$ cat src/rtl/shape_pkg.sv
// rtl/shape_pkg.sv - shared constants, state encoding and orientation codes for shape ROM readers
package shape_pkg;

  // Frame geometry of every shape ROM.
  localparam int DEF_SHAPE_ROWS = 60;
  localparam int DEF_SHAPE_COLS = 51;

  // Reader FSM: fetch a row address, wait one cycle for ROM data, shift pixels out.
  typedef enum logic [1:0] {
    ST_IDLE  = 2'd0,
    ST_FETCH = 2'd1,
    ST_WAIT  = 2'd2,
    ST_SHIFT = 2'd3
  } reader_state_t;

  // Orientation codes; code 3 has no image and the ROM answers with zeros.
  localparam logic [1:0] ORIENT_0 = 2'd0;
  localparam logic [1:0] ORIENT_1 = 2'd1;
  localparam logic [1:0] ORIENT_2 = 2'd2;
  localparam logic [1:0] ORIENT_3 = 2'd3;

endpackage

$ cat src/rtl/shape1_reader.sv
// rtl/shape1_reader.sv - reads a shape ROM row by row and streams it out one pixel per handshake
module shape1_reader
  import shape_pkg::*;
#(
  parameter int SHAPE_ROWS = DEF_SHAPE_ROWS,
  parameter int SHAPE_COLS = DEF_SHAPE_COLS
) (
  input  logic                  clk,
  input  logic                  rst_n,
  input  logic                  start,
  input  logic [1:0]            orientation,
  output logic                  busy,
  output logic                  done,
  output logic [5:0]            rom_address,
  output logic [1:0]            rom_orientation,
  input  logic [SHAPE_COLS-1:0] rom_data,
  output logic                  pix_valid,
  input  logic                  pix_ready,
  output logic                  pix_on,
  output logic [5:0]            pix_x,
  output logic [5:0]            pix_y,
  output logic                  pix_last
);

  // Counters are 6 bits because the pixel coordinate ports are; both maxima fit.
  localparam logic [5:0] ROW_MAX = 6'(SHAPE_ROWS - 1);
  localparam logic [5:0] COL_MAX = 6'(SHAPE_COLS - 1);

  reader_state_t         state;
  reader_state_t         state_next;
  logic [5:0]            row;
  logic [5:0]            col;
  logic [SHAPE_COLS-1:0] row_buf;
  logic                  accept;
  logic                  handshake;
  logic                  frame_end;

  // State register.
  always_ff @(posedge clk or negedge rst_n) begin
    if (!rst_n) begin
      state <= ST_IDLE;
    end else begin
      state <= state_next;
    end
  end

  // Next-state logic; start is only looked at in IDLE, so it is ignored while busy.
  always_comb begin
    state_next = state;
    accept     = 1'b0;
    handshake  = 1'b0;
    frame_end  = 1'b0;
    case (state)
      ST_IDLE: begin
        if (start) begin
          accept     = 1'b1;
          state_next = ST_FETCH;
        end
      end
      ST_FETCH: state_next = ST_WAIT;
      ST_WAIT:  state_next = ST_SHIFT;
      ST_SHIFT: begin
        if (pix_ready) begin
          handshake = 1'b1;
          if (col == COL_MAX) begin
            if (row == ROW_MAX) begin
              frame_end  = 1'b1;
              state_next = ST_IDLE;
            end else begin
              state_next = ST_FETCH;
            end
          end
        end
      end
      default: state_next = ST_IDLE;
    endcase
  end

  // Row/column counters, latched orientation and the row buffer; the buffer shifts left so
  // its MSB is always the pixel for the current column.
  always_ff @(posedge clk or negedge rst_n) begin
    if (!rst_n) begin
      row             <= '0;
      col             <= '0;
      row_buf         <= '0;
      rom_orientation <= ORIENT_0;
    end else begin
      if (accept) begin
        row             <= '0;
        col             <= '0;
        rom_orientation <= orientation;
      end
      if (state == ST_WAIT) begin
        row_buf <= rom_data;
        col     <= '0;
      end
      if (handshake) begin
        row_buf <= row_buf << 1;
        if (col == COL_MAX) begin
          if (row != ROW_MAX) begin
            row <= row + 6'd1;
          end
        end else begin
          col <= col + 6'd1;
        end
      end
    end
  end

  // Done pulses in the cycle after the final pixel handshake.
  always_ff @(posedge clk or negedge rst_n) begin
    if (!rst_n) begin
      done <= 1'b0;
    end else begin
      done <= frame_end;
    end
  end

  // Row only changes on entry to FETCH, so the address is stable through FETCH and WAIT.
  assign rom_address = row;
  assign busy        = (state != ST_IDLE);
  assign pix_valid   = (state == ST_SHIFT);
  assign pix_on      = pix_valid & row_buf[SHAPE_COLS-1];
  assign pix_x       = pix_valid ? col : 6'd0;
  assign pix_y       = pix_valid ? row : 6'd0;
  assign pix_last    = pix_valid && (row == ROW_MAX) && (col == COL_MAX);

endmodule

$ cat config.mk
export PLATFORM = asap7
export DESIGN_NAME = shape1_reader
export DESIGN_NICKNAME = d
export VERILOG_FILES = /design/src/rtl/shape_pkg.sv /design/src/rtl/shape1_reader.sv
export SDC_FILE = /design/constraint.sdc
export NUM_CORES = 1
export LEC_CHECK = 0
export BUFFER_PORTS_ARGS = -buffer_cell BUFx2_ASAP7_75t_R
export CAP_MARGIN = 20
export CORE_ASPECT_RATIO = 1.1
export CORE_MARGIN = 0.5
export CORE_UTILIZATION = 50
export CORNER = TC
export DETAILED_ROUTE_END_ITERATION = 10
export PLACE_DENSITY = 0.72
export SYNTH_ARGS = -nofsm -noshare
export SYNTH_HDL_FRONTEND = slang
export SYNTH_SLANG_ARGS = --single-unit
$ cat constraint.sdc
# times in ps, capacitances in fF
create_clock -name clk -period 370 [get_ports clk]
set_clock_uncertainty 15 [all_clocks]
set_input_delay 18.5 -clock clk [delete_from_list [all_inputs] [get_ports clk]]
set_output_delay 18.5 -clock clk [all_outputs]
set_load 1 [all_outputs]
$ cat asap7_excerpts/config.mk
# Excerpt of asap7/config.mk
# The design's config.mk overrides what is set with ?=.
export DONT_USE_CELLS          = *x1p*_ASAP7* *xp*_ASAP7*
export DONT_USE_CELLS          += SDF* ICG*
export MIN_ROUTING_LAYER       ?= M2
export MIN_CLK_ROUTING_LAYER   ?= M4
export MAX_ROUTING_LAYER       ?= M7
$ cat asap7_excerpts/tech.lef
# Excerpt of asap7/lef/asap7_tech_1x_201209.lef
LAYER M1
  TYPE ROUTING ;
  DIRECTION VERTICAL ;
  PITCH 0.036 ;
  WIDTH 0.018 ;
END M1
LAYER M2
  TYPE ROUTING ;
  DIRECTION HORIZONTAL ;
  WIDTH 0.018 ;
  PITCH 0.045 0.036 ;
END M2
LAYER M3
  TYPE ROUTING ;
  DIRECTION VERTICAL ;
  PITCH 0.036 ;
  WIDTH 0.018 ;
END M3
LAYER M4
  TYPE ROUTING ;
  DIRECTION HORIZONTAL ;
  PITCH 0.048 ;
  WIDTH 0.024 ;
END M4
LAYER M5
  TYPE ROUTING ;
  DIRECTION VERTICAL ;
  PITCH 0.048 ;
  WIDTH 0.024 ;
END M5
LAYER M6
  TYPE ROUTING ;
  DIRECTION HORIZONTAL ;
  PITCH 0.064 ;
  WIDTH 0.032 ;
END M6
LAYER M7
  TYPE ROUTING ;
  DIRECTION VERTICAL ;
  PITCH 0.064 ;
  WIDTH 0.032 ;
  TYPE ROUTING ;
  DIRECTION VERTICAL ;
END M7
# Excerpt of asap7/lef/asap7sc7p5t_28_R_1x_220121a.lef
SITE asap7sc7p5t
  CLASS CORE ;
  SIZE 0.054 BY 0.270 ;
END asap7sc7p5t
$ cat asap7_excerpts/setRC.tcl
# Excerpt of asap7/setRC.tcl
# Resistance in kohm and capacitance in fF, per um of wire. Final timing uses extracted values instead.
set_layer_rc -layer M2 -resistance 4.62311E-02 -capacitance 1.84542E-01
set_layer_rc -layer M3 -resistance 3.63251E-02 -capacitance 1.53955E-01
set_layer_rc -layer M4 -resistance 2.03083E-02 -capacitance 1.89434E-01
set_layer_rc -layer M5 -resistance 1.93005E-02 -capacitance 1.71593E-01
set_layer_rc -layer M6 -resistance 1.18619E-02 -capacitance 1.76146E-01
set_layer_rc -layer M7 -resistance 1.25311E-02 -capacitance 1.47030E-01
set_wire_rc -signal -resistance 3.23151E-02 -capacitance 1.73323E-01
set_wire_rc -clock -resistance 5.13971E-02 -capacitance 1.44549E-01
$ cat asap7_excerpts/cells.lib
/* An excerpt, not the whole library; the values are those that the flow read. It holds, for a
   selection of cell families, the type with the most instances after synthesis of run 1. It also
   covers part of the worst setup path after synthesis of run 1. Some of that path's arcs have their
   delay table, with only the index points near the path's slews and loads. Where several tables fit
   an arc's edges, the slowest sets its delay; tables that set no delay on this path are left out.
   Units and nominal conditions, the same in each file, are given once. Other cells, attributes and
   tables are omitted. */
/* asap7/lib/NLDM/asap7sc7p5t_AO_RVT_TT_nldm_211120.lib.gz */
library (asap7sc7p5t_AO_RVT_TT_nldm_211120) {
  delay_model : table_lookup;
  capacitive_load_unit (1,ff);
  leakage_power_unit : "1pW";
  time_unit : "1ps";
  voltage_unit : "1V";
  input_threshold_pct_fall : 50;
  input_threshold_pct_rise : 50;
  nom_temperature : 25;
  nom_voltage : 0.7;
  output_threshold_pct_fall : 50;
  output_threshold_pct_rise : 50;
  slew_lower_threshold_pct_fall : 10;
  slew_lower_threshold_pct_rise : 10;
  slew_upper_threshold_pct_fall : 90;
  slew_upper_threshold_pct_rise : 90;
  operating_conditions (PVT_0P7V_25C) {
    process : 1;
    temperature : 25;
    voltage : 0.7;
  }
  cell (AO221x1_ASAP7_75t_R) {
    area : 0.1458;
    leakage_power () {
      value : 116.07;
    }
    pin (Y) {
      direction : output;
      function : "(A1 * A2) + (B1 * B2) + (C)";
    }
    pin (A1) {
      direction : input;
      capacitance : 0.47191;
    }
    pin (A2) {
      direction : input;
      capacitance : 0.437606;
    }
    pin (B1) {
      direction : input;
      capacitance : 0.517836;
    }
    pin (B2) {
      direction : input;
      capacitance : 0.484954;
    }
    pin (C) {
      direction : input;
      capacitance : 0.481658;
    }
  }
}
/* asap7/lib/NLDM/asap7sc7p5t_INVBUF_RVT_TT_nldm_220122.lib.gz */
library (asap7sc7p5t_INVBUF_RVT_TT_nldm_211120) {
  cell (INVx1_ASAP7_75t_R) {
    area : 0.04374;
    leakage_power () {
      value : 51.1588;
    }
    pin (Y) {
      direction : output;
      function : "!A";
    }
    pin (A) {
      direction : input;
      capacitance : 0.619928;
    }
  }
}
/* asap7/lib/NLDM/asap7sc7p5t_OA_RVT_TT_nldm_211120.lib.gz */
library (asap7sc7p5t_OA_RVT_TT_nldm_211120) {
  lu_table_template (delay_template_7x7_x1) {
    variable_1 : input_net_transition;
    variable_2 : total_output_net_capacitance;
  }
  cell (OA211x2_ASAP7_75t_R) {
    area : 0.11664;
    pin (Y) {
      direction : output;
      function : "(A1 * B * C) + (A2 * B * C)";
      timing () {
        related_pin : "B";
        timing_sense : positive_unate;
        timing_type : combinational;
        when : "(A1 * A2 * C)";
        cell_fall (delay_template_7x7_x1) {
          index_1 ("10, 20, 40");
          index_2 ("1.44, 2.88, 5.76");
          values ( \
            "36.8354, 40.8781, 47.2683", \
            "40.1358, 44.159, 50.5925", \
            "47.7278, 51.6978, 58.1822" \
          );
        }
      }
    }
    pin (A1) {
      direction : input;
      capacitance : 0.488092;
    }
    pin (A2) {
      direction : input;
      capacitance : 0.516908;
    }
    pin (B) {
      direction : input;
      capacitance : 0.393812;
    }
    pin (C) {
      direction : input;
      capacitance : 0.404454;
    }
  }
  cell (OAI21x1_ASAP7_75t_R) {
    area : 0.11664;
    pin (Y) {
      direction : output;
      function : "(!A1 * !A2) + (!B)";
      timing () {
        related_pin : "A2";
        timing_sense : negative_unate;
        timing_type : combinational;
        cell_rise (delay_template_7x7_x1) {
          index_1 ("5, 10, 20, 40");
          index_2 ("0.72, 1.44, 2.88");
          values ( \
            "10.3322, 13.1683, 18.7966", \
            "11.6909, 14.5349, 20.1832", \
            "14.1583, 17.2087, 22.8561", \
            "17.7709, 21.4119, 27.9083" \
          );
        }
      }
    }
    pin (A1) {
      direction : input;
      capacitance : 1.1124;
    }
    pin (A2) {
      direction : input;
      capacitance : 0.952497;
    }
    pin (B) {
      direction : input;
      capacitance : 1.25069;
    }
  }
}
/* asap7/lib/NLDM/asap7sc7p5t_SEQ_RVT_TT_nldm_220123.lib */
library (asap7sc7p5t_SEQ_RVT_TT_nldm_220123) {
  lu_table_template (delay_template_7x7) {
    variable_1 : input_net_transition;
    variable_2 : total_output_net_capacitance;
  }
  cell (DFFASRHQNx1_ASAP7_75t_R) {
    area : 0.37908;
    leakage_power () {
      value : 288.555;
    }
    pin (QN) {
      direction : output;
      function : "IQN";
      timing () {
        related_pin : "CLK";
        timing_sense : non_unate;
        timing_type : rising_edge;
        cell_fall (delay_template_7x7) {
          index_1 ("5, 10");
          index_2 ("2.88, 5.76, 11.52");
          values ( \
            "67.2161, 80.6453, 102.26", \
            "68.9454, 82.3745, 103.994" \
          );
        }
      }
    }
    pin (CLK) {
      direction : input;
      capacitance : 0.462899;
    }
    pin (D) {
      direction : input;
      capacitance : 0.561679;
    }
    pin (RESETN) {
      direction : input;
      capacitance : 0.73979;
    }
    pin (SETN) {
      direction : input;
      capacitance : 1.07945;
    }
    ff (IQN,IQNN) {
      clear : "!SETN";
      clocked_on : "CLK";
      next_state : "!D";
      preset : "!RESETN";
    }
  }
}
/* asap7/lib/NLDM/asap7sc7p5t_SIMPLE_RVT_TT_nldm_211120.lib.gz */
library (asap7sc7p5t_SIMPLE_RVT_TT_nldm_211120) {
  lu_table_template (delay_template_7x7_x1) {
    variable_1 : input_net_transition;
    variable_2 : total_output_net_capacitance;
  }
  cell (NOR2x1_ASAP7_75t_R) {
    area : 0.08748;
    leakage_power () {
      value : 82.0628;
    }
    pin (Y) {
      direction : output;
      function : "(!A * !B)";
    }
    pin (A) {
      direction : input;
      capacitance : 1.00136;
    }
    pin (B) {
      direction : input;
      capacitance : 1.01718;
    }
  }
  cell (OR4x2_ASAP7_75t_R) {
    area : 0.11664;
    pin (Y) {
      direction : output;
      function : "(A) + (B) + (C) + (D)";
      timing () {
        related_pin : "C";
        timing_sense : positive_unate;
        timing_type : combinational;
        cell_fall (delay_template_7x7_x1) {
          index_1 ("10, 20, 40");
          index_2 ("2.88, 5.76");
          values ( \
            "50.5605, 57.9563", \
            "52.5477, 59.9689", \
            "56.399, 63.8025" \
          );
        }
      }
    }
    pin (A) {
      direction : input;
      capacitance : 0.594252;
    }
    pin (B) {
      direction : input;
      capacitance : 0.551577;
    }
    pin (C) {
      direction : input;
      capacitance : 0.548324;
    }
    pin (D) {
      direction : input;
      capacitance : 0.565738;
    }
  }
  cell (OR5x1_ASAP7_75t_R) {
    area : 0.11664;
    pin (Y) {
      direction : output;
      function : "(A) + (B) + (C) + (D) + (E)";
      timing () {
        related_pin : "D";
        timing_sense : positive_unate;
        timing_type : combinational;
        cell_fall (delay_template_7x7_x1) {
          index_1 ("10, 20, 40, 80");
          index_2 ("1.44, 2.88, 5.76");
          values ( \
            "50.3696, 57.6235, 69.4994", \
            "52.3726, 59.6515, 71.5095", \
            "55.9351, 63.1926, 75.0521", \
            "61.5112, 68.937, 80.9289" \
          );
        }
      }
    }
    pin (A) {
      direction : input;
      capacitance : 0.516661;
    }
    pin (B) {
      direction : input;
      capacitance : 0.469667;
    }
    pin (C) {
      direction : input;
      capacitance : 0.468006;
    }
    pin (D) {
      direction : input;
      capacitance : 0.468636;
    }
    pin (E) {
      direction : input;
      capacitance : 0.505944;
    }
  }
}
; ---- Cells and area after synthesis of run 1, for the excerpt's cell types
[synth_cells_by_type]
columns = cell_type, count, area_um2
row1 = DFFASRHQNx1, 68, 25.777
row2 = INVx1, 68, 2.974
row3 = NOR2x1, 59, 5.161
row4 = AO221x1, 51, 7.436
row5 = OAI21x1, 6, 0.700
row6 = OA211x2, 2, 0.233
row7 = OR5x1, 2, 0.233
row8 = OR4x2, 1, 0.117
row9 = types not in the excerpt (26), 97, 9.608
row10 = total, 354, 52.240

; ---- Slew, load and delay along the worst setup path after synthesis of run 1
; No wires, ideal clock.
[synth_launch]
path_kind = flip-flop to flip-flop
launch_clk_at_ps = 0.0
[synth_arcs]
columns = cell_type, arc, edge_in_out, in_slew_ps, fanout, load_cap_fF, arc_delay_ps, t_out_ps
row1 = DFFASRHQNx1, CLK to QN, rise to fall, 0.0, 5, 3.07, 66.4, 66.4
row2 = OR4x2, C to Y, fall to fall, 39.4, 6, 4.56, 60.6, 127.0
row3 = OR5x1, D to Y, fall to fall, 28.5, 2, 1.64, 54.9, 181.9
row4 = OA211x2, B to Y, fall to fall, 23.2, 1, 0.95, 40.0, 221.9
row5 = OAI21x1, A2 to Y, fall to rise, 13.9, 1, 0.56, 12.0, 233.9
[synth_capture]
arrival_time_ps = 233.9
t_required_ps = 330.8
setup_slack_ps = 96.9

==> reports/summary.txt, run 1 <==
drt total wl -> 1.17 mm
Antenna Cells -> 0
Hold Slack -> 1.22 ps
area taken by multi-input logic gates -> 21.3 sq um
CTS sink cnt -> 68
post-CTS sizing -> 0
first-pass GRT wire length -> 1.86 mm
die width -> 10.7 um
DR WL/cell -> 1.58 um
via/cell ratio -> 6.23
core area -> 102 sq um
GRT Total Usage -> 11.5%
status -> complete, no violations
DP Cell Count -> 560
Syn-to-layout area delta -> 45.3%
fill count -> 519
Post-Synthesis Cells -> 354
Starting Density -> 51.3%
row cnt -> 39
Ports -> 82
Hold Violations, Final -> 0
number of global-route vias before repair -> 4,277
DRT iter0 DRCs -> 210
crit start category -> flip-flop
Final setup viols -> 0
fin util -> 74.6%
via count -> 4,639
HP Class -> in -> async
Critical Path Sink Type -> output port
pins over their slew limit -> 0
worst path required time -> 337 ps
gr ovfl total -> 0
Yosys warning total -> 1
CTS tree -> built
Post-Synthesis Cell Area -> 52.2 sq um
post-route insts no fill -> 745
total clock buffers created by CTS -> 9
register area share after synthesis -> 49.3%
Die Y -> 11.7 um
post-route clock period utilization -> 94.2%
final worst setup slack -> 21.4 ps
Buffers on Ports -> 81
R2R depth -> 6
fmax -> 2870 MHz
CTS Buffer Depth -> 2
largest net degree at the start of global routing -> 65
htree depth -> 3
DRC Markers -> 0
Post-Syn Area per Cell -> 0.148 sq um
worst reg2reg endpoint -> row_buf[29]
LEAKAGE -> 55.5 nW
die footprint -> 126 sq um
Max-slew headroom -> 54.4%
CTS Hold Buffers Added -> 117
share of layout cells above drive strength 1 -> 46.3%
Worst-path clk slew -> 35 ps
Post-Place Worst Slack -> 63.4 ps
Final min period -> 349 ps
clk root buf -> BUFx2
Nets -> 719
placed wire-length estimate -> 691 um
Reg area -> 25.8 sq um
critical path peak fanout -> 6
Detail Route Antenna Nets -> 0
TNS Setup -> 0 ps
Worst-Margin Slew -> 146 ps
Peak supply drop -> 0.00332 V
Setup Fix Bufs, Post-CTS -> 0
Setup CP Type -> reg -> out
Pre-antenna DRT Iters -> 4
RSZ-0062 raised after global routing -> false
R2R Setup Slk -> 42 ps
CP Data Arrival Time -> 315 ps
Max-cap violations -> 0
post-synth cell types -> 34
worst skew pair latency -> 64 ps
GP Congestion -> 0.543
worst r2r src -> state[1]
Synth Register Bits -> 68
pwr dens -> 7010 nW/um^2
## placed cells by master, fill, tap and decap left out, types with 3 or more instances in the layout
cell type / n
AO221x1: 51
NOR2x1: 59
DFFASRHQNx1: 68
BUFx10: 4
OAI21x1: 6
TIEHIx1: 68
OA21x2: 9
AO32x1: 5
INVx1: 68
BUFx2: 260
NAND2x1: 4
INVx3: 3
OR2x2: 3
AND2x2: 16
AND3x1: 4
OR3x1: 6
AO21x1: 9
## state kept, by name (all words and copies together) (netlist names)
| signal | flops |
|---|---|
| done | 1 |
| row_buf | 51 |
| state | 2 |
| rom_address | 6 |
| rom_orientation | 2 |
| col | 6 |
## layer usage
| layer | share of wire (%) | global-route usage, % | wire length (um) |
|---|---|---|---|
| M2 | 34 | 24.7 | 394 |
| M4 | 9.7 | 3.73 | 114 |
| M5 | 2.8 | 2.86 | 33 |
| M7 | 0 | 0 | 0 |
| M3 | 54 | 24.9 | 632 |
| M6 | 0 | 0 | 0 |
## power breakdown
group / switching [W] / internal [W]
Sequential: 0.0000301 / 0.000189
Combinational: 0.0000687 / 0.0000960
Clock: 0.0000765 / 0.0000718
Total: 0.000175 / 0.000357
## synth_stat cells
master | n | share of area (%)
DFFASRHQNx1 | 68 | 49
INVx1 | 68 | 5.7
NOR2x1 | 59 | 9.9
AO221x1 | 51 | 14
AND2x2 | 16 | 2.7
BUFx2 | 14 | 2.0
AO21x1 | 9 | 1.5
OA21x2 | 9 | 1.8
BUFx3 | 7 | 1.2
OAI21x1 | 6 | 1.3
OR3x1 | 6 | 1.0
AO32x1 | 5 | 1.1
AND3x1 | 4 | 0.67
NAND2x1 | 4 | 0.67
OR2x2 | 3 | 0.50
AND4x1 | 2 | 0.39
BUFx4f | 2 | 0.45
OA211x2 | 2 | 0.45
OA31x2 | 2 | 0.84
OR4x1 | 2 | 0.39
OR5x1 | 2 | 0.45
AND2x4 | 1 | 0.28
AND5x2 | 1 | 0.56
AO22x1 | 1 | 0.25
AO31x2 | 1 | 0.45
AOI21x1 | 1 | 0.22
BUFx6f | 1 | 0.28
INVx2 | 1 | 0.11
INVx3 | 1 | 0.14
NOR3x1 | 1 | 0.31
OAI22x1 | 1 | 0.28
OR2x6 | 1 | 0.33
OR4x2 | 1 | 0.22
TIEHIx1 | 1 | 0.084
## cell type report
class	instances	area share, %
inverter	70	4.09
tie	68	3.92
tap	78	3.00
multi-input combinational	191	28.1
sequential	68	34.0
clock inverter	2	0.192
clock buffer	14	2.00
timing repair buffer	254	24.8
## kinds of logic (layout without fill, tap and decap cells)
| family | count (synthesis) | count (layout) | synth area share [%] |
|---|---|---|---|
| AND/OR/NAND/NOR | 103 | 103 | 18.3 |
| buffers and inverters | 94 | 340 | 9.80 |
| AO/OA/AOI/OAI | 88 | 88 | 22.4 |
| flip-flops | 68 | 68 | 49.3 |
| other | 1 | 68 | 0.0837 |
## worst max path at each step
stage	startpoint	end	slack [ps]
floorplan	rom_address[3]	rom_address[5]	97
global placement	state[1]	rom_address[3]	69
detailed placement	state[1]	rom_address[3]	63
CTS	rom_address[3]	pix_last	20
global route	rom_address[3]	pix_last	5
finish	rom_address[3]	pix_last	21
## worst max-delay path, cell delays in order (launching register included)
cell and delay [ps]:
DFFASRHQNx1 81, OR4x2 63, OR3x1 44, OR3x1 34, INVx1 10, BUFx2 18
## per-stage QoR
step / cell area (sq um) / power, W
after global placement: 61.9 / 0.000341
after CTS: 72.1 / 0.000516
after floorplan: 55.2 / 0.000310
after global routing: 75.9 / 0.000550
after detailed placement: 61.9 / 0.000343
final: 75.9 / 0.000532
Note: power is estimated with default switching activity, not from simulation.
==> inputs of run 2 (changes only) <==
--- a/config.mk
+++ b/config.mk
@@ -5,7 +5,7 @@
 export SDC_FILE = /design/constraint.sdc
 export NUM_CORES = 1
 export LEC_CHECK = 0
-export BUFFER_PORTS_ARGS = -buffer_cell BUFx2_ASAP7_75t_R
+export BUFFER_PORTS_ARGS = -buffer_cell BUFx3_ASAP7_75t_R
 export CAP_MARGIN = 20
 export CORE_ASPECT_RATIO = 1.1
 export CORE_MARGIN = 0.5
==> run 2 against run 1 <==
Against the previous run: first-iteration DRC count down 36%; sequential power about the same; worst setup slack worse by 1.4 ps; wire length up 0.85%; combinational power up 5%; hold slack better by 2.6 ps; utilization up 1.2 points; register-to-register slack better by 7 ps; global-route usage about the same; critical path type unchanged; highest routed layer unchanged.
==> reports/summary.txt, run 2 (synthesis results as in run 1) <==
sw power -> 0.000182 W (was 0.000175 W)
sequential share of power -> 41.9% (was 41.1%)
post-route clock period utilization -> 94.6% (was 94.2%)
Setup Fix Bufs, Post-CTS -> 0 (unchanged)
R2R depth -> 5 (was 6)
Ports -> 82 (unchanged)
most frequent cells in the layout -> BUFx2 (182), BUFx3 (83), INVx1 (68), DFFASRHQNx1 (68), TIEHIx1 (68) (was BUFx2 (260), INVx1 (68), DFFASRHQNx1 (68), TIEHIx1 (68), NOR2x1 (59))
DR WL/cell -> 1.58 um (about the same)
LEAKAGE -> 58.6 nW (was 55.5 nW)
most repeated library cell on the critical path -> OR3x1 (unchanged)
Starting Density -> 51.3% (unchanged)
CP Data Arrival Time -> 316 ps (was 315 ps)
core area -> 102 sq um (unchanged)
share of layout cells above drive strength 1 -> 46.7% (was 46.3%)
Peak supply drop -> 0.00347 V (was 0.00332 V)
worst r2r src -> state[1] (unchanged)
Setup CP Type -> reg -> out (unchanged)
RSZ-0062 raised after global routing -> false (unchanged)
worst skew pair latency -> 65 ps (was 64 ps)
Max-slew headroom -> 28.3% (was 54.4%)
largest net degree at the start of global routing -> 69 (was 65)
worst reg2reg endpoint -> rom_address[3] (was row_buf[29])
row cnt -> 39 (unchanged)
Hold Slack -> 3.82 ps (was 1.22 ps)
R2R Setup Slk -> 48 ps (was 42 ps)
DRT iter0 DRCs -> 135 (was 210)
Internal -> 0.000342 W (was 0.000357 W)
Detail Route Antenna Nets -> 0 (unchanged)
htree depth -> 3 (unchanged)
Worst-path clk slew -> 39 ps (was 35 ps)
Gate power share -> 33.0% (was 31.0%)
Buffers on Ports -> 81 (unchanged)
Pre-antenna DRT Iters -> 4 (unchanged)
Clk pwr share -> 25.1% (was 27.9%)
fill count -> 505 (was 519)
Hold Violations, Final -> 0 (unchanged)
HP Class -> in -> reg (was in -> async)
CTS tree -> built (unchanged)
Die Y -> 11.7 um (unchanged)
fmax -> 2860 MHz (was 2870 MHz)
Post-Place Worst Slack -> 65.8 ps (was 63.4 ps)
final worst setup slack -> 20.0 ps (was 21.4 ps)
max FFs per register -> 51 (unchanged)
GP Congestion -> 0.544 (was 0.543)
pwr dens -> 6780 nW/um^2 (was 7010 nW/um^2)
GRT Total Usage -> 11.5% (about the same)
DRC Markers -> 0 (unchanged)
final instance area -> 77.2 sq um (was 75.9 sq um)
CTS Buffer Depth -> 2 (unchanged)
die footprint -> 126 sq um (unchanged)
clk root buf -> BUFx2 (unchanged)
Critical Path Sink Type -> output port (unchanged)
first-pass GRT wire length -> 1.87 mm (was 1.86 mm)
total clock buffers created by CTS -> 9 (unchanged)
status -> complete, no violations (unchanged)
gr ovfl total -> 0 (unchanged)
Nets -> 724 (was 719)
CTS sink cnt -> 68 (unchanged)
Final min period -> 350 ps (was 349 ps)
kind of cell adding the most delay to the critical path -> simple AND/OR/NAND/NOR gates (unchanged)
cell area after placement -> 63.1 sq um (was 61.9 sq um)
Worst-Margin Slew -> 229 ps (was 146 ps)
worst path required time -> 337 ps (about the same)
commonest non-fill, non-tap cell in the layout -> BUFx2 (unchanged)
pins over their slew limit -> 0 (unchanged)
via count -> 4,646 (was 4,639)
Antenna Cells -> 0 (unchanged)
number of global-route vias before repair -> 4,305 (was 4,277)
critical path peak fanout -> 6 (unchanged)
placed wire-length estimate -> 683 um (was 691 um)
Critical-path top delay cell -> DFFASRHQNx1 (unchanged)
largest register by flop count -> row_buf (unchanged)
Sw Ratio -> 34.7% (was 33.0%)
via/cell ratio -> 6.19 (was 6.23)
TNS Setup -> 0 ps (unchanged)
max incr delay on CP -> 82 ps (was 81 ps)
Worst setup endpoint -> pix_last (unchanged)
Final setup viols -> 0 (unchanged)
crit start category -> flip-flop (unchanged)
Max-cap violations -> 0 (unchanged)
Buf+Inv Stages, Crit Path -> 2 (unchanged)
drt total wl -> 1.18 mm (was 1.17 mm)
Syn-to-layout area delta -> 47.7% (was 45.3%)
die width -> 10.7 um (unchanged)
Levels on crit path -> 5 (unchanged)
beginning of the critical path -> rom_address[3] (unchanged)
CP cell instances -> OR4x2 -> OR3x1 -> OR3x1 -> INVx1 -> BUFx3 (was OR4x2 -> OR3x1 -> OR3x1 -> INVx1 -> BUFx2)
-- run 2: cell types whose count changed in the layout (fill, tap and decap cells not counted) --
cell	previous run	this run
BUFx3	1	83
BUFx2	260	182
BUFx10	4	0
INVx5	0	2
BUFx6f	2	3
BUFx8	1	2
INVx3	3	4
-- run 2: power by group through the flow --
| stage | logic [W] | registers [W] | clock network [W] |
|---|---|---|---|
| 2_1_floorplan | 0.0000940 | 0.000216 | 0 |
| 3_3_place_gp | 0.000124 | 0.000223 | 0 |
| 3_5_place_dp | 0.000126 | 0.000224 | 0 |
| 4_1_cts | 0.000156 | 0.000219 | 0.000133 |
| 5_1_grt | 0.000181 | 0.000222 | 0.000140 |
| 6_report | 0.000173 | 0.000219 | 0.000131 |
-- run 2: worst min-delay path by stage --
stage,from,to,slack [ps],cells past startpoint
floorplan,rst_n,col[0],-18,0
global placement,orientation[1],rom_orientation[1],27,2
detailed placement,orientation[1],rom_orientation[1],28,2
CTS,rom_data[1],row_buf[1],-45,2
global route,rom_data[36],row_buf[36],0.05,5
finish,rom_data[44],row_buf[44],4,5
-- run 2: cell type report --
cell class              count  area (sq um)  share of cell area, %
clock buffers              11          1.01                   1.30
clock inverters             5         0.423                  0.548
inverters                  70          3.11                   4.02
multi-input cells         191          21.3                   27.6
flip-flops and latches     68          25.8                   33.4
well taps                  78          2.27                   2.95
tie cells                  68          2.97                   3.85
repair buffers            259          20.3                   26.3
-- run 2: timing repair --
item | CTS | global route
gates resized for setup | 0 | 0
hold endpoints to repair | 129 | 95
hold buffers | 117 | 56
-- run 2: worst min-delay path, stage by stage --
cell     delay [ps]
BUFx2            15
BUFx3            16
BUFx2            17
AO221x1          22
BUFx2            18
-- run 2: per-stage QoR --
stage | instances | power (W) | utilization, %
floorplan | 421 | 0.000310 | -
global placement | 561 | 0.000348 | 62.0
detailed placement | 561 | 0.000350 | 62.0
CTS | 694 | 0.000508 | 71.8
global route | 750 | 0.000542 | 75.8
finish | 750 | 0.000523 | 75.8
-- run 2: per-layer routing --
layer / up-vias / global-route usage, % / wire length [um]
M7: - / 0 / 0
M6: 0 / 0 / 0
M5: 0 / 3.39 / 32
M4: 58 / 3.23 / 119
M3: 337 / 23.7 / 631
M2: 2486 / 26.4 / 401
M1: 1765 / - / -
==> inputs of run 3 (changes only) <==
--- a/config.mk
+++ b/config.mk
@@ -11,6 +11,7 @@
 export CORE_MARGIN = 0.5
 export CORE_UTILIZATION = 50
 export CORNER = TC
+export CTS_BUF_LIST = BUFx4_ASAP7_75t_R
 export DETAILED_ROUTE_END_ITERATION = 10
 export PLACE_DENSITY = 0.72
 export SYNTH_ARGS = -nofsm -noshare
==> run 3 against run 2 <==
Against the previous run: non-clock buffer count shrank 5; flip-flop and latch count is the same; wire length is the same; register-to-register slack gained 6 ps; hold slack gained 2.5 ps; global-route usage grew 0.13 points; maximum frequency grew 1.7%; critical path type unchanged; largest power group unchanged; clock-buffer cell count shrank 2; die area is the same; sequential power is essentially flat; power grew 0.81%; largest cell class unchanged.
==> reports/summary.txt, run 3 (synthesis results as in run 1) <==
post-route clock period utilization -> 93.0% (was 94.6%)
Worst-path clk slew -> 23 ps (was 39 ps)
Hold Violations, Final -> 0 (unchanged)
DR WL/cell -> 1.59 um (was 1.58 um)
M2 wire length -> 409 um (was 401 um)
Final setup viols -> 0 (unchanged)
row cnt -> 39 (unchanged)
RSZ-0062 raised after global routing -> false (unchanged)
htree depth -> 3 (unchanged)
CP Data Arrival Time -> 311 ps (was 316 ps)
Buffers on Ports -> 81 (unchanged)
critical hold path startpoint -> start (was rom_data[44])
crit start category -> flip-flop (unchanged)
DRT iter0 DRCs -> 151 (was 135)
CTS Buffer Depth -> 2 (unchanged)
post-CTS sizing -> 0 (unchanged)
worst path required time -> 337 ps (about the same)
Syn-to-layout area delta -> 47.1% (was 47.7%)
Max-cap violations -> 0 (unchanged)
Starting Density -> 51.3% (unchanged)
DR WL M3 -> 622 um (was 631 um)
CTS sink cnt -> 68 (unchanged)
Peak supply drop -> 0.00354 V (was 0.00347 V)
LEAKAGE -> 58.3 nW (was 58.6 nW)
Critical Path Sink Type -> output port (unchanged)
Setup CP Type -> reg -> out (unchanged)
Ports -> 82 (unchanged)
TNS Setup -> 0 ps (unchanged)
Setup Fix Bufs, Post-CTS -> 0 (unchanged)
pwr dens -> 6860 nW/um^2 (was 6780 nW/um^2)
pins over their slew limit -> 0 (unchanged)
die width -> 10.7 um (unchanged)
first-pass GRT wire length -> 1.89 mm (was 1.87 mm)
Antenna Cells -> 0 (unchanged)
Die Y -> 11.7 um (unchanged)
gr ovfl total -> 0 (unchanged)
largest net degree at the start of global routing -> 69 (unchanged)
fill count -> 521 (was 505)
most frequent cells in the layout -> BUFx2 (168), BUFx3 (83), INVx1 (68), DFFASRHQNx1 (68), TIEHIx1 (68) (was BUFx2 (182), BUFx3 (83), INVx1 (68), DFFASRHQNx1 (68), TIEHIx1 (68))
Nets -> 719 (was 724)
worst skew pair latency -> 63 ps (was 65 ps)
fmax -> 2900 MHz (was 2860 MHz)
critical path peak fanout -> 6 (unchanged)
max FFs per register -> 51 (unchanged)
Hold Path Depth -> 5 (unchanged)
Hold Slack -> 6.33 ps (was 3.82 ps)
largest register by flop count -> row_buf (unchanged)
total clock buffers created by CTS -> 9 (unchanged)
share of layout cells above drive strength 1 -> 46.3% (was 46.7%)
commonest non-fill, non-tap cell in the layout -> BUFx2 (unchanged)
GP Congestion -> 0.544 (unchanged)
hold endpoint -> col[5] (was row_buf[44])
clk root buf -> BUFx4 (was BUFx2)
worst reg2reg endpoint -> row_buf[46] (was rom_address[3])
HP Class -> in -> reg (unchanged)
Final min period -> 344 ps (was 350 ps)
core area -> 102 sq um (unchanged)
status -> complete, no violations (unchanged)
via count -> 4,639 (was 4,646)
DRC Markers -> 0 (unchanged)
placed wire-length estimate -> 683 um (unchanged)
Pre-antenna DRT Iters -> 4 (unchanged)
worst r2r src -> state[1] (unchanged)
R2R depth -> 5 (unchanged)
Routed M4 length -> 116 um (was 119 um)
die footprint -> 126 sq um (unchanged)
Detail Route Antenna Nets -> 0 (unchanged)
number of global-route vias before repair -> 4,300 (was 4,305)
Tot Pwr -> 0.000527 W (was 0.000523 W)
Max-slew headroom -> 51.3% (was 28.3%)
CTS Hold Buffers Added -> 117 (unchanged)
CTS tree -> built (unchanged)
Worst-Margin Slew -> 156 ps (was 229 ps)
R2R Setup Slk -> 55 ps (was 48 ps)
GRT Total Usage -> 11.6% (was 11.5%)
via/cell ratio -> 6.23 (was 6.19)
drt total wl -> 1.18 mm (unchanged)
==> run 3: metrics by stage <==
stage          area (sq um)  setup slack [ps]  utilization [%]  std cells
2_1_floorplan          55.2              96.9                -        421
3_3_place_gp           63.1              68.5             62.0        561
3_5_place_dp           63.1              65.8             62.0        561
4_1_cts                73.1              26.0             71.8        694
5_1_grt                76.8              14.7             75.5        745
6_report               76.8              25.8             75.5        745
==> run 3: final cells by class <==
cell class	instances	area (sq um)	share of cell area (%)
Tap cell	78	2.27	2.96
Tie cell	68	2.97	3.87
Sequential cell	68	25.8	33.5
Timing Repair Buffer	254	19.9	26.0
Inverter	70	3.11	4.04
Multi-Input combinational cell	191	21.3	27.7
Clock inverter	7	0.539	0.702
Clock buffer	9	0.919	1.20
==> run 3: worst max-delay path by stage <==
stage                               from             end  cells past startpoint  slack (ps)
after floorplan           rom_address[3]  rom_address[5]                      4          97
after global placement          state[1]  rom_address[3]                      5          69
after detailed placement        state[1]  rom_address[3]                      5          66
after CTS                 rom_address[3]        pix_last                      5          26
after global routing      rom_address[3]        pix_last                      5          15
final                     rom_address[3]        pix_last                      5          26
==> run 3: worst max-delay path, stage by stage (launching register included) <==
cell and delay [ps]:
DFFASRHQNx1 78, OR4x2 63, OR3x1 44, OR3x1 35, INVx1 10, BUFx3 17
==> run 3: layer usage <==
metal / share of wire, % / up-vias / GRT usage, %
M2: 35 / 2498 / 26.7
M7: 0 / - / 0
M5: 3.0 / 0 / 3.69
M1: - / 1755 / -
M4: 9.8 / 57 / 3.23
M3: 53 / 329 / 23.8
M6: 0 / 0 / 0
==> run 3: report_power, final <==
part | total, W | switching (W) | internal [W]
combinational | 0.000172 | 0.0000688 | 0.000103
clock | 0.000135 | 0.0000837 | 0.0000517
sequential | 0.000220 | 0.0000306 | 0.000189
total | 0.000527 | 0.000183 | 0.000344
